--- config.mk ---
export PLATFORM = ihp-sg13g2
export DESIGN_NAME = ultra_timebase
export DESIGN_NICKNAME = d
export VERILOG_FILES = /design/src/rtl/ultra_pkg.sv /design/src/rtl/tick_div.sv /design/src/rtl/ultra_timebase.sv
export SDC_FILE = /design/constraint.sdc
export NUM_CORES = 1
export LEC_CHECK = 0
export ABC_AREA = 0
export BUFFER_PORTS_ARGS = -buffer_cell sg13g2_buf_2
export CAP_MARGIN = 15
export CORE_MARGIN = 25
export CORE_UTILIZATION = 40
export CTS_BUF_LIST = sg13g2_buf_8
export DETAILED_ROUTE_END_ITERATION = 10
export GPL_ROUTABILITY_DRIVEN = 1
export GPL_TIMING_DRIVEN = 0
export MAX_ROUTING_LAYER = Metal4
export PLACE_DENSITY_LB_ADDON = 0.2
export SYNTH_ARGS = -nofsm -noshare
export SYNTH_HDL_FRONTEND = slang
export SYNTH_SLANG_ARGS = --single-unit
--- constraint.sdc ---
create_clock -name system_clk -period 1.2 [get_ports system_clk]
set_input_delay 0.24 -clock system_clk [delete_from_list [all_inputs] [get_ports system_clk]]
set_output_delay 0.24 -clock system_clk [all_outputs]
set_load 0.01 [all_outputs]
--- src/rtl/ultra_pkg.sv ---
// Shared FSM state type and default timing constants for the ultrasonic timebase.
package ultra_pkg;

  typedef enum logic [1:0] {
    StIdle,
    StBurst,
    StListen
  } state_e;

  localparam int unsigned DefCarrierDiv  = 2500;
  localparam int unsigned DefBurstPulses = 8;
  localparam int unsigned DefFrameCycles = 3_000_000;
  localparam int unsigned DefScanDiv     = 100_000;
  localparam int unsigned DefCmDiv       = 5882;
  localparam int unsigned DefCmInc       = 730144;

endpackage

--- src/rtl/tick_div.sv ---
// Integer clock-enable divider: one-cycle strobe every DIV cycles, restartable by a sync clear.
module tick_div #(
  parameter int unsigned DIV = 2
) (
  input  logic system_clk,
  input  logic reset,
  input  logic clear,
  output logic tick
);

  localparam int unsigned W = $clog2(DIV);
  localparam logic [W-1:0] Last = W'(DIV - 1);

  logic [W-1:0] cnt_q;

  always_ff @(posedge system_clk) begin
    if (reset || clear) begin
      cnt_q <= '0;
      tick  <= 1'b0;
    end else begin
      tick  <= (cnt_q == Last);
      cnt_q <= (cnt_q == Last) ? '0 : cnt_q + 1'b1;
    end
  end

endmodule

--- src/rtl/ultra_timebase.sv ---
// Ultrasonic ranging timebase: burst/listen frame FSM, carrier gating, scan and cm tick strobes.
// Define ULTRA_FRAC_CM_EN to derive tick_cm from a 32-bit phase accumulator instead of CM_DIV.
module ultra_timebase
  import ultra_pkg::*;
#(
  parameter int unsigned CARRIER_DIV  = DefCarrierDiv,
  parameter int unsigned BURST_PULSES = DefBurstPulses,
  parameter int unsigned FRAME_CYCLES = DefFrameCycles,
  parameter int unsigned SCAN_DIV     = DefScanDiv,
  parameter int unsigned CM_DIV       = DefCmDiv,
  parameter int unsigned CM_INC       = DefCmInc
) (
  input  logic system_clk,
  input  logic reset,
  input  logic mode,
  input  logic trig,
  input  logic abort,
  output logic stimulus,
  output logic burst_active,
  output logic listening,
  output logic frame_start,
  output logic frame_done,
  output logic tick_scan,
  output logic tick_cm
);

  localparam int unsigned BurstLen = CARRIER_DIV * BURST_PULSES;
  localparam int unsigned CarW     = $clog2(CARRIER_DIV);
  localparam int unsigned BurW     = $clog2(BurstLen);
  localparam int unsigned FrmW     = $clog2(FRAME_CYCLES);

  localparam logic [CarW-1:0] CarLast = CarW'(CARRIER_DIV - 1);
  localparam logic [CarW-1:0] CarHalf = CarW'(CARRIER_DIV / 2);
  localparam logic [BurW-1:0] BurLast = BurW'(BurstLen - 1);
  localparam logic [FrmW-1:0] FrmLast = FrmW'(FRAME_CYCLES - 1);
  localparam logic [FrmW-1:0] FrmPen  = FrmW'(FRAME_CYCLES - 2);

  state_e          state_q;
  logic [CarW-1:0] carrier_q;
  logic [BurW-1:0] burst_cnt_q;
  logic [FrmW-1:0] frame_cnt_q;

  logic            frame_end;
  logic            start_frame;
  logic            to_idle;
  logic            cm_clear;
  logic [CarW-1:0] carrier_nxt;

  assign frame_end   = (state_q == StListen) && (frame_cnt_q == FrmLast);
  // Abort dominates; mode is only looked at in IDLE and on the last frame cycle.
  assign start_frame = !abort && (((state_q == StIdle) && (mode || trig)) || (frame_end && mode));
  assign to_idle     = abort || ((state_q == StIdle) && !start_frame) || (frame_end && !mode);
  assign cm_clear    = start_frame || to_idle;
  assign carrier_nxt = (carrier_q == CarLast) ? '0 : carrier_q + 1'b1;

  always_ff @(posedge system_clk) begin
    if (reset) begin
      state_q      <= StIdle;
      carrier_q    <= '0;
      burst_cnt_q  <= '0;
      frame_cnt_q  <= '0;
      stimulus     <= 1'b0;
      burst_active <= 1'b0;
      listening    <= 1'b0;
      frame_start  <= 1'b0;
      frame_done   <= 1'b0;
    end else begin
      frame_start <= 1'b0;
      frame_done  <= 1'b0;
      if (start_frame) begin
        state_q      <= StBurst;
        carrier_q    <= '0;
        burst_cnt_q  <= '0;
        frame_cnt_q  <= '0;
        stimulus     <= 1'b1;
        burst_active <= 1'b1;
        listening    <= 1'b0;
        frame_start  <= 1'b1;
      end else if (to_idle) begin
        state_q      <= StIdle;
        carrier_q    <= '0;
        burst_cnt_q  <= '0;
        frame_cnt_q  <= '0;
        stimulus     <= 1'b0;
        burst_active <= 1'b0;
        listening    <= 1'b0;
      end else begin
        frame_cnt_q <= frame_cnt_q + 1'b1;
        frame_done  <= (frame_cnt_q == FrmPen);
        if (state_q == StBurst) begin
          if (burst_cnt_q == BurLast) begin
            state_q      <= StListen;
            stimulus     <= 1'b0;
            burst_active <= 1'b0;
            listening    <= 1'b1;
          end else begin
            burst_cnt_q <= burst_cnt_q + 1'b1;
            carrier_q   <= carrier_nxt;
            stimulus    <= (carrier_nxt < CarHalf);
          end
        end
      end
    end
  end

  tick_div #(
    .DIV(SCAN_DIV)
  ) u_scan_div (
    .system_clk(system_clk),
    .reset     (reset),
    .clear     (1'b0),
    .tick      (tick_scan)
  );

`ifdef ULTRA_FRAC_CM_EN
  logic [31:0] cm_acc_q;
  logic [32:0] cm_sum;
  logic        unused_cfg;

  assign cm_sum     = {1'b0, cm_acc_q} + 33'(CM_INC);
  assign unused_cfg = ^CM_DIV;

  always_ff @(posedge system_clk) begin
    if (reset || cm_clear) begin
      cm_acc_q <= '0;
      tick_cm  <= 1'b0;
    end else begin
      cm_acc_q <= cm_sum[31:0];
      tick_cm  <= cm_sum[32];
    end
  end
`else
  logic unused_cfg;

  assign unused_cfg = ^CM_INC;

  tick_div #(
    .DIV(CM_DIV)
  ) u_cm_div (
    .system_clk(system_clk),
    .reset     (reset),
    .clear     (cm_clear),
    .tick      (tick_cm)
  );
`endif

endmodule

==> results of run 1 <==
path summary, 6_finish.rpt:
| kind | to | slack, ps | depth (start not counted) |
|---|---|---|---|
| setup / recovery | frame_cnt_q[7]$_SDFF_PP0_ | -20 | 9 |
| hold / removal | u_scan_div.tick$_SDFF_PP0_ | 160 | 2 |
| setup reg to reg | frame_cnt_q[7]$_SDFF_PP0_ | -20 | 9 |
| hold reg to reg | frame_done$_SDFF_PP0_ | 290 | 1 |
cell type report:
class / count / area share, %
tie: 86 / 6.03
buffer: 22 / 3.75
clock buffer: 17 / 3.87
sequential: 86 / 41.1
multi-input combinational: 334 / 35.1
inverter: 17 / 0.911
clock inverter: 10 / 0.525
timing repair buffer: 79 / 8.78
state kept, by name (all words and copies together), names as in the netlist, 2 cells and up:
| signal | count |
|---|---|
| frame_cnt_q | 22 |
| u_scan_div.cnt_q | 17 |
| burst_cnt_q | 15 |
| u_cm_div.cnt_q | 13 |
| carrier_q | 12 |
| state_q | 2 |
per-layer routing:
layer | part of all wire, % | GRT usage (%)
Metal2 | 58 | 12.1
Metal3 | 40 | 7.69
Metal4 | 1.3 | 0
Metal5 | 0 | -
cells in the mapped netlist, drive strengths merged (4+ instances only):
| cell | count |
|---|---|
| inv | 17 |
| nand3 | 22 |
| xnor2 | 27 |
| dfrbpq | 86 |
| nor2b | 5 |
| nor3 | 8 |
| and2 | 4 |
| or2 | 4 |
| or3 | 11 |
| nand4 | 22 |
| nand3b | 6 |
| xor2 | 29 |
| o21ai | 20 |
| and4 | 7 |
| buf | 29 |
| nand2b | 6 |
| nand2 | 32 |
| nor4 | 13 |
| nor2 | 82 |
| a21oi | 24 |
where the power goes:
group          internal (mW)  total [mW]  switching [mW]
registers               3.90        3.91         0.00777
logic                 0.0880       0.192           0.104
clock network           1.06        1.81           0.754
total                   5.05        5.91           0.866
worst reg2reg max path, delay by kind of cell (launching register included):
| kind | cells | stage delay [ps] |
|---|---|---|
| AND/OR/NAND/NOR | 4 | 540 |
| flip-flops | 1 | 170 |
| buffers and inverters | 5 | 400 |
kinds of logic (layout without fill, tap and decap cells):
| group | Yosys count | in the layout | synth area share [%] |
|---|---|---|---|
| DFF | 86 | 86 | 52.1 |
| other | 1 | 86 | 0.0897 |
| AOI/OAI and AO/OA | 50 | 50 | 5.99 |
| and+or+nand+nor | 228 | 228 | 25.9 |
| buffers and inverters | 46 | 145 | 5.90 |
| xor gates and xnor gates | 56 | 56 | 10.1 |
metrics by stage:
| step | utilization (%) | hold slack (ps) | instances | TNS, ps |
|---|---|---|---|---|
| 2_1_floorplan | - | 265 | 552 | 0 |
| 3_3_place_gp | 44.5 | 292 | 563 | -7320 |
| 3_5_place_dp | 44.9 | 293 | 576 | -33190 |
| 4_1_cts | 50.5 | 146 | 625 | -2280 |
| 5_1_grt | 52.3 | 139 | 651 | -5360 |
| 6_report | 52.3 | 160 | 651 | -392 |
repair_timing:
action	in CTS	in global routing
resized for setup	81	45
pin swaps	21	37
endpoints found under the setup margin	80	76
hold buffers	0	0
setup buffers	38	30
==> impl_metrics.py, run 1 <==
metrics = {
    "sta": {
        "max_clock_freq_mhz": 821,
        "skew_ps": 4.52,
        "final-setup-viol-count": 32,
        "post-route-min-period_ps": 1220,
        "grt_setup_unrepaired": "true",
        "hold_violations": 0,
        "final-max-slew-violation-count": 0,
        "fin_crit_sh_pct": 101,
        "worst_pin_slew_ps": 213,
        "slew_headroom_pct": 91.5,
        "drv_fanout": 1,
        "worst_slack_ps": -17.5,
    },
    "worst_setup_path": {
        "crit_type": "reg -> reg",
        "required_ps": 1310,
        "endpoint_kind": "flip-flop",
        "arrival_ps": 1330,
        "worstPathMaxFanout": 8,
        "cp_slowest_stage_delay_ps": 220,
        "cpMostUsedCell": "buf_8",
        "cp.buffers_inverters": 5,
        "slowest_stage": "nand4_1",
        "crit_path_start": "frame_cnt_q[8]$_SDFF_PP0_",
        "rr_startpoint": "frame_cnt_q[8]$_SDFF_PP0_",
        "cp-start-kind": "flip-flop",
        "crit_path_cell_trace": "buf_4 -> nor4_2 -> nand4_1 -> nand2_2 -> buf_8 -> buf_16 -> buf_8 -> buf_8 -> nor2_1",
        "crit_family": "simple AND/OR/NAND/NOR gates",
    },
    "floorplanning": {
        "initial_core_util_pct": 40.8,
        "io_pins": 12,
        "die_w_um": 192,
        "core_um2": 19800,
        "num_rows": 37,
        "die_y_um": 192,
        "dieArea_um2": 36900,
        "taps": 0,
    },
    "min_path": {
        "hold_path_startpoint": "reset",
        "hold_class": "in -> reg",
    },
    "global_route": {
        "grt_pass1_vias": 3547,
        "antenna_found_initial": 0,
        "overflow": 0,
        "grt_util_all_layers_pct": 6.70,
        "grt_max_degree": 17,
        "grt_pass1_wl_um": 21000,
    },
    "power_and_ir_drop": {
        "peakVddDrop_mv": 21.4,
        "leakage_nw": 641,
        "p_per_area_nw_per_um2": 571,
        "p_total_mw": 5.91,
    },
    "final_layout": {
        "drive_above_1_share_pct": 22.4,
        "nNetsFinal": 648,
        "areaGrowthSynthToFinish_pct": 28.1,
        "multi_input_area_um2": 3630,
        "antenna_cells": 0,
        "layout_commonest_cell": "tiehi",
        "post-route-cell-area_um2": 10400,
        "fillers": 1127,
        "ff_latch_area_um2": 4250,
        "final_cell_mix": "tiehi, dfrbpq_1, nor2_1",
    },
    "routing": {
        "antenna_left": 0,
        "wl_metal4_um": 162,
        "drt-total-wl_um": 12800,
        "first_pass_iters": 4,
        "wl_per_cell_um": 19.6,
        "num_vias": 3469,
        "drtIter0Drc": 147,
        "drc": 0,
        "metal3WireLength_um": 5140,
        "wl_metal2_um": 7470,
        "via_per_inst": 5.33,
    },
    "outcome": {
        "outcome": "finished with violations",
        "violations": "max-fanout violations, negative setup slack",
    },
    "clocking": {
        "clock-sinks": 86,
        "clk_pin_slew_ps": 30,
        "htreeDepth": 4,
        "numCtsBuffers": 17,
        "cts.root.buffer_cell": "buf_8",
        "cts_tree": "done",
        "clk_latency_ps": 230,
        "clockBufferDepth": 2,
    },
    "synthesis": {
        "ys_top_cells_by_area": "dfrbpq_1, nor2_1, xor2_1",
        "syn_avg_cell_area_um2": 17.3,
        "yosysSeqAreaShare_pct": 52.1,
        "syn_inst": 467,
        "synth_seq_cells": 86,
        "synthFlopType": "dfrbpq_1",
        "syn_area_um2": 8090,
        "yosysTopAreaCellShare_pct": 52.1,
        "ys_warn_count": 1,
        "synth_top_cell_by_area": "dfrbpq_1",
        "yosysUniqueCellTypes": 33,
    },
    "placement": {
        "gp_congestion": 0.562,
        "port-buffer-count": 11,
        "place_ws_ps": -716,
        "hpwl_um": 8960,
        "placed_cell_area_um2": 8900,
    },
    "flow_run": {
        "drv_cap": 0,
    },
}
(Power assumes the default switching activity.)
==> run 2, diff against run 1 <==
--- a/config.mk
+++ b/config.mk
@@ -16,4 +16,6 @@
 export GPL_TIMING_DRIVEN = 0
+export HOLD_SLACK_MARGIN = 0.02
 export MAX_ROUTING_LAYER = Metal4
 export PLACE_DENSITY_LB_ADDON = 0.2
+export SKIP_LAST_GASP = 1
 export SYNTH_ARGS = -nofsm -noshare
==> constraint.sdc (replaced) <==
create_clock -name system_clk -period 1.2 [get_ports system_clk]
set_input_delay 0.06 -clock system_clk [delete_from_list [all_inputs] [get_ports system_clk]]
set_output_delay 0.06 -clock system_clk [all_outputs]
set_load 0.01 [all_outputs]
==> impl_metrics.py, run 2 (synthesis gave the netlist of run 1 again) <==
metrics = {
    "routing": {
        "wl_metal4_um": 190,
        "first_pass_iters": 4,
        "drtIter0Drc": 164,
        "drc": 0,
        "wl_per_cell_um": 19.6,
        "wl_metal2_um": 7510,
        "num_vias": 3501,
        "metal3WireLength_um": 5140,
        "drt-total-wl_um": 12800,
        "via_per_inst": 5.34,
        "antenna_left": 0,
    },
    "outcome": {
        "violations": "max-fanout violations, negative setup slack",
        "outcome": "finished with violations",
    },
    "floorplanning": {
        "core_um2": 19800,
        "die_w_um": 192,
        "num_rows": 37,
        "dieArea_um2": 36900,
        "initial_core_util_pct": 40.8,
        "taps": 0,
        "io_pins": 12,
        "die_y_um": 192,
    },
    "sta": {
        "worst_pin_slew_ps": 211,
        "drv_fanout": 1,
        "holdWs_ps": 35.5,
        "hold_violations": 0,
        "fin_crit_sh_pct": 102,
        "max_clock_freq_mhz": 813,
        "grt_setup_unrepaired": "true",
        "worst_slack_ps": -29.9,
        "final-max-slew-violation-count": 0,
        "slew_headroom_pct": 91.6,
        "post-route-min-period_ps": 1230,
        "finalSetupTns_ps": -797,
        "final-setup-viol-count": 34,
        "skew_ps": 5.71,
    },
    "global_route": {
        "grt_pass1_wl_um": 20800,
        "grt_max_degree": 17,
        "grt_util_all_layers_pct": 6.67,
        "overflow": 0,
        "antenna_found_initial": 0,
        "grt_pass1_vias": 3534,
    },
    "worst_setup_path": {
        "required_ps": 1310,
        "crit_type": "reg -> reg",
        "endpoint_kind": "flip-flop",
        "worstPathMaxFanout": 8,
        "arrival_ps": 1340,
        "cp-start-kind": "flip-flop",
    },
    "final_layout": {
        "nNetsFinal": 653,
        "drive_above_1_share_pct": 22.3,
        "final_cell_mix": "tiehi, dfrbpq_1, nor2_1",
        "ff_latch_area_um2": 4250,
        "layout_commonest_cell": "tiehi",
        "areaGrowthSynthToFinish_pct": 28.6,
        "antenna_cells": 0,
        "fillers": 1126,
        "largest-register": "frame_cnt_q",
        "largest_reg_flops": 22,
        "largest_registers": "frame_cnt_q x22, u_scan_div.cnt_q x17, burst_cnt_q x15",
        "multi_input_area_um2": 3630,
    },
    "clocking": {
        "clock-sinks": 86,
        "clockBufferDepth": 2,
        "clk_latency_ps": 230,
        "cts.root.buffer_cell": "buf_8",
        "clk_pin_slew_ps": 30,
        "htreeDepth": 4,
        "cts_tree": "done",
        "numCtsBuffers": 17,
    },
    "power_and_ir_drop": {
        "p_clk_share_pct": 30.6,
        "combPwrFrac_pct": 3.3,
        "power_frac_seq_pct": 66.1,
        "switching_share_pct": 14.6,
        "leakage_nw": 639,
        "p_switching_mw": 0.863,
        "p_per_area_nw_per_um2": 568,
        "p_int_mw": 5.05,
        "peakVddDrop_mv": 21.4,
    },
    "flow_run": {
        "drv_cap": 0,
    },
    "placement": {
        "port-buffer-count": 11,
        "place_ws_ps": -716,
        "hpwl_um": 8960,
        "gp_congestion": 0.562,
    },
    "min_path": {
        "hold_class": "in -> reg",
    },
}
[run 2: cell count changes in the layout (fill, tap and decap cells not counted)]
cell,delta
buf_1,+3
buf_2,+1
dlygate4sd3_1,+1
nor2_1,+1
nor2_2,-1
[run 2: layer usage]
| metal | vias up | global-route usage [%] | share of wire [%] |
|---|---|---|---|
| Metal3 | 52 | 7.67 | 40 |
| Metal5 | - | - | 0 |
| Metal4 | 0 | 0 | 1.5 |
| Metal1 | 1941 | - | - |
| Metal2 | 1508 | 12.0 | 59 |
[run 2: per-stage QoR]
step | power [mW] | cell area (um2) | util (%) | std cells
2_1_floorplan | 4.04 | 8700 | - | 552
3_5_place_dp | 4.08 | 8900 | 44.9 | 576
3_3_place_gp | 4.07 | 8800 | 44.5 | 563
6_report | 5.91 | 10400 | 52.5 | 656
5_1_grt | 6.09 | 10400 | 52.5 | 656
4_1_cts | 5.94 | 10000 | 50.5 | 626
[run 2: layout make-up]
class	count	share of cell area [%]
clock buffers	17	3.85
flip-flops and latches	86	40.9
tie cells	86	6.00
repair buffers	84	9.19
clock inverters	10	0.523
inverters	17	0.907
multi-input cells	334	34.9
plain buffers	22	3.73
[run 2: final timing paths]
| check | start | to | slack [ps] | depth (start not counted) |
|---|---|---|---|---|
| hold reg to reg | u_cm_div.cnt_q[0]$_SDFF_PP0_ | u_cm_div.cnt_q[0]$_SDFF_PP0_ | 300 | 1 |
| setup / recovery | frame_cnt_q[8]$_SDFF_PP0_ | frame_cnt_q[7]$_SDFF_PP0_ | -30 | 9 |
| hold / removal | trig | frame_start$_SDFF_PP0_ | 40 | 3 |
| setup reg to reg | frame_cnt_q[8]$_SDFF_PP0_ | frame_cnt_q[7]$_SDFF_PP0_ | -30 | 9 |
[run 2: power groups by stage]
stage	logic [mW]	registers, mW	clock network [mW]
after floorplan	0.0956	3.94	0
after global placement	0.127	3.94	0
after detailed placement	0.136	3.94	0
after CTS	0.173	3.91	1.86
after global routing	0.214	3.91	1.97
final	0.194	3.91	1.81
[run 2: repair_timing]
| item | CTS | global route |
|---|---|---|
| pin swaps | 20 | 38 |
| hold buffers | 1 | 0 |
| hold endpoints to repair | 3 | 0 |
| setup endpoints to repair | 80 | 76 |
| setup buffers | 38 | 34 |
| resized for setup | 79 | 47 |
[run 2: worst max-delay path, stage by stage, from the launching register on]
cell      delay [ps]
dfrbpq_1         170
buf_4             80
nor4_2           220
nand4_1          220
nand2_2           80
buf_8             90
buf_16            80
buf_8             70
buf_8             70
nor2_1            30
==> run 3, diff against run 2 <==
Settings changed: CELL_PAD_IN_SITES_DETAIL_PLACEMENT set to 1, CELL_PAD_IN_SITES_GLOBAL_PLACEMENT set to 2.
==> impl_metrics.py, run 3 (synthesis gave the netlist of run 1 again) <==
metrics = {
    "outcome": {
        "outcome": "finished with violations",
        "violations": "max-fanout violations, negative setup slack",
    },
    "final_layout": {
        "fin_util_pct": 54.0,
        "final_cell_mix": "tiehi, dfrbpq_1, buf_1",
        "fillers": 1316,
        "areaGrowthSynthToFinish_pct": 32.2,
        "largest_reg_flops": 22,
        "largest-register": "frame_cnt_q",
        "drive_above_1_share_pct": 25.6,
        "antenna_cells": 0,
        "ff_latch_area_um2": 4260,
        "nNetsFinal": 662,
        "multi_input_area_um2": 3690,
        "layout_commonest_cell": "tiehi",
        "largest_registers": "frame_cnt_q x22, u_scan_div.cnt_q x17, burst_cnt_q x15",
    },
    "placement": {
        "place_ws_ps": -777,
        "gp_congestion": 0.562,
        "port-buffer-count": 11,
        "hpwl_um": 10400,
    },
    "worst_setup_path": {
        "crit_type": "reg -> reg",
        "cp_slowest_stage_delay_ps": 200,
        "worstPathMaxFanout": 8,
        "cpMostUsedCell": "buf_16",
        "crit_path_cell_trace": "nand2b_1 -> nor4_2 -> nand4_1 -> nand2_2 -> buf_8 -> buf_16 -> buf_16 -> buf_16 -> a21oi_1",
        "cp.buffers_inverters": 4,
        "crit_family": "simple AND/OR/NAND/NOR gates",
        "arrival_ps": 1360,
        "required_ps": 1300,
        "slowest_stage": "dfrbpq_2",
        "endpoint_kind": "flip-flop",
        "cp-start-kind": "flip-flop",
    },
    "power_and_ir_drop": {
        "p_per_area_nw_per_um2": 559,
        "p_clk_share_pct": 31.0,
        "p_int_mw": 5.06,
        "p_total_mw": 5.98,
        "power_frac_seq_pct": 65.5,
        "peakVddDrop_mv": 6.81,
        "leakage_nw": 566,
        "p_switching_mw": 0.915,
        "switching_share_pct": 15.3,
        "combPwrFrac_pct": 3.5,
    },
    "sta": {
        "slew_headroom_pct": 90.6,
        "final-max-slew-violation-count": 0,
        "holdWs_ps": 45.4,
        "drv_fanout": 1,
        "max_clock_freq_mhz": 796,
        "worst_pin_slew_ps": 236,
        "hold_violations": 0,
        "final-setup-viol-count": 37,
        "skew_ps": 5.85,
        "worst_slack_ps": -55.5,
        "grt_setup_unrepaired": "true",
        "post-route-min-period_ps": 1260,
        "fin_crit_sh_pct": 105,
    },
    "clocking": {
        "clk_latency_ps": 230,
        "cts.root.buffer_cell": "buf_8",
        "numCtsBuffers": 17,
        "cts_tree": "done",
        "clockBufferDepth": 2,
        "htreeDepth": 4,
        "clock-sinks": 86,
        "clk_pin_slew_ps": 30,
    },
    "routing": {
        "drc": 0,
        "num_vias": 3622,
        "wl_metal4_um": 176,
        "drtIter0Drc": 131,
        "antenna_left": 0,
        "wl_metal2_um": 9270,
        "first_pass_iters": 4,
        "metal3WireLength_um": 5980,
        "drt-total-wl_um": 15400,
        "via_per_inst": 5.45,
        "route.top_layer_used": "Metal4",
        "wl_per_cell_um": 23.2,
    },
    "floorplanning": {
        "io_pins": 12,
        "num_rows": 37,
        "initial_core_util_pct": 40.8,
        "taps": 0,
        "dieArea_um2": 36900,
        "core_um2": 19800,
        "die_y_um": 192,
        "die_w_um": 192,
    },
    "global_route": {
        "overflow": 0,
        "grt_util_all_layers_pct": 7.84,
        "grt_pass1_vias": 3872,
        "grt_pass1_wl_um": 24000,
        "grt_max_degree": 17,
        "antenna_found_initial": 0,
    },
    "min_path": {
        "hold_class": "in -> reg",
    },
    "flow_run": {
        "drv_cap": 0,
    },
}
-- run 3: worst reg2reg max path: stages (launching register included) --
cell and delay (ps):
dfrbpq_2 200, nand2b_1 110, nor4_2 200, nand4_1 200, nand2_2 80, buf_8 90
buf_16 80, buf_16 80, buf_16 70, a21oi_1 40
-- run 3: power groups by stage --
stage               Clock [mW]  Sequential (mW)  Combinational (mW)
global placement             0             3.94               0.130
global route              2.01             3.91               0.231
finish                    1.85             3.91               0.211
floorplan                    0             3.94              0.0956
detailed placement           0             3.94               0.139
CTS                       1.90             3.91               0.178
-- run 3: cell type report --
type / count / share of cell area, %
tie cells: 86 / 5.84
multi-input cells: 334 / 34.5
flip-flops and latches: 86 / 39.8
repair buffers: 95 / 10.7
clock buffers: 17 / 3.75
clock inverters: 10 / 0.509
inverters: 17 / 0.883
plain buffers: 20 / 3.97
-- run 3: layer usage --
metal	GRT usage (%)	up-vias
Metal3	8.50	24
Metal5	-	-
Metal2	14.7	1642
Metal1	-	1956
Metal4	0.0973	0
-- run 3: path summary, 6_finish.rpt --
check	from	endpoint	slack (ps)	cells past startpoint
worst max-delay path	frame_cnt_q[13]$_SDFF_PP0_	burst_cnt_q[5]$_SDFFE_PP0P_	-60	9
worst min-delay path	trig	frame_start$_SDFF_PP0_	50	3
worst max register to register	frame_cnt_q[13]$_SDFF_PP0_	burst_cnt_q[5]$_SDFFE_PP0P_	-60	9
worst min register to register	u_cm_div.cnt_q[0]$_SDFF_PP0_	u_cm_div.cnt_q[0]$_SDFF_PP0_	300	1
-- run 3: repair_timing --
action | in CTS | in global routing
hold endpoints to repair | 3 | 0
hold buffers | 1 | 0
pin swaps | 24 | 59
endpoints found under the setup margin | 83 | 80
gates resized for setup | 85 | 69
setup buffers | 36 | 43
-- run 3: metrics by stage --
step,instances,setup TNS [ps],cell area [um2]
3_3_place_gp,563,-9190,8800
6_report,665,-1160,10700
4_1_cts,628,-1320,10100
2_1_floorplan,552,0,8700
3_5_place_dp,576,-36900,8900
5_1_grt,665,-4400,10700
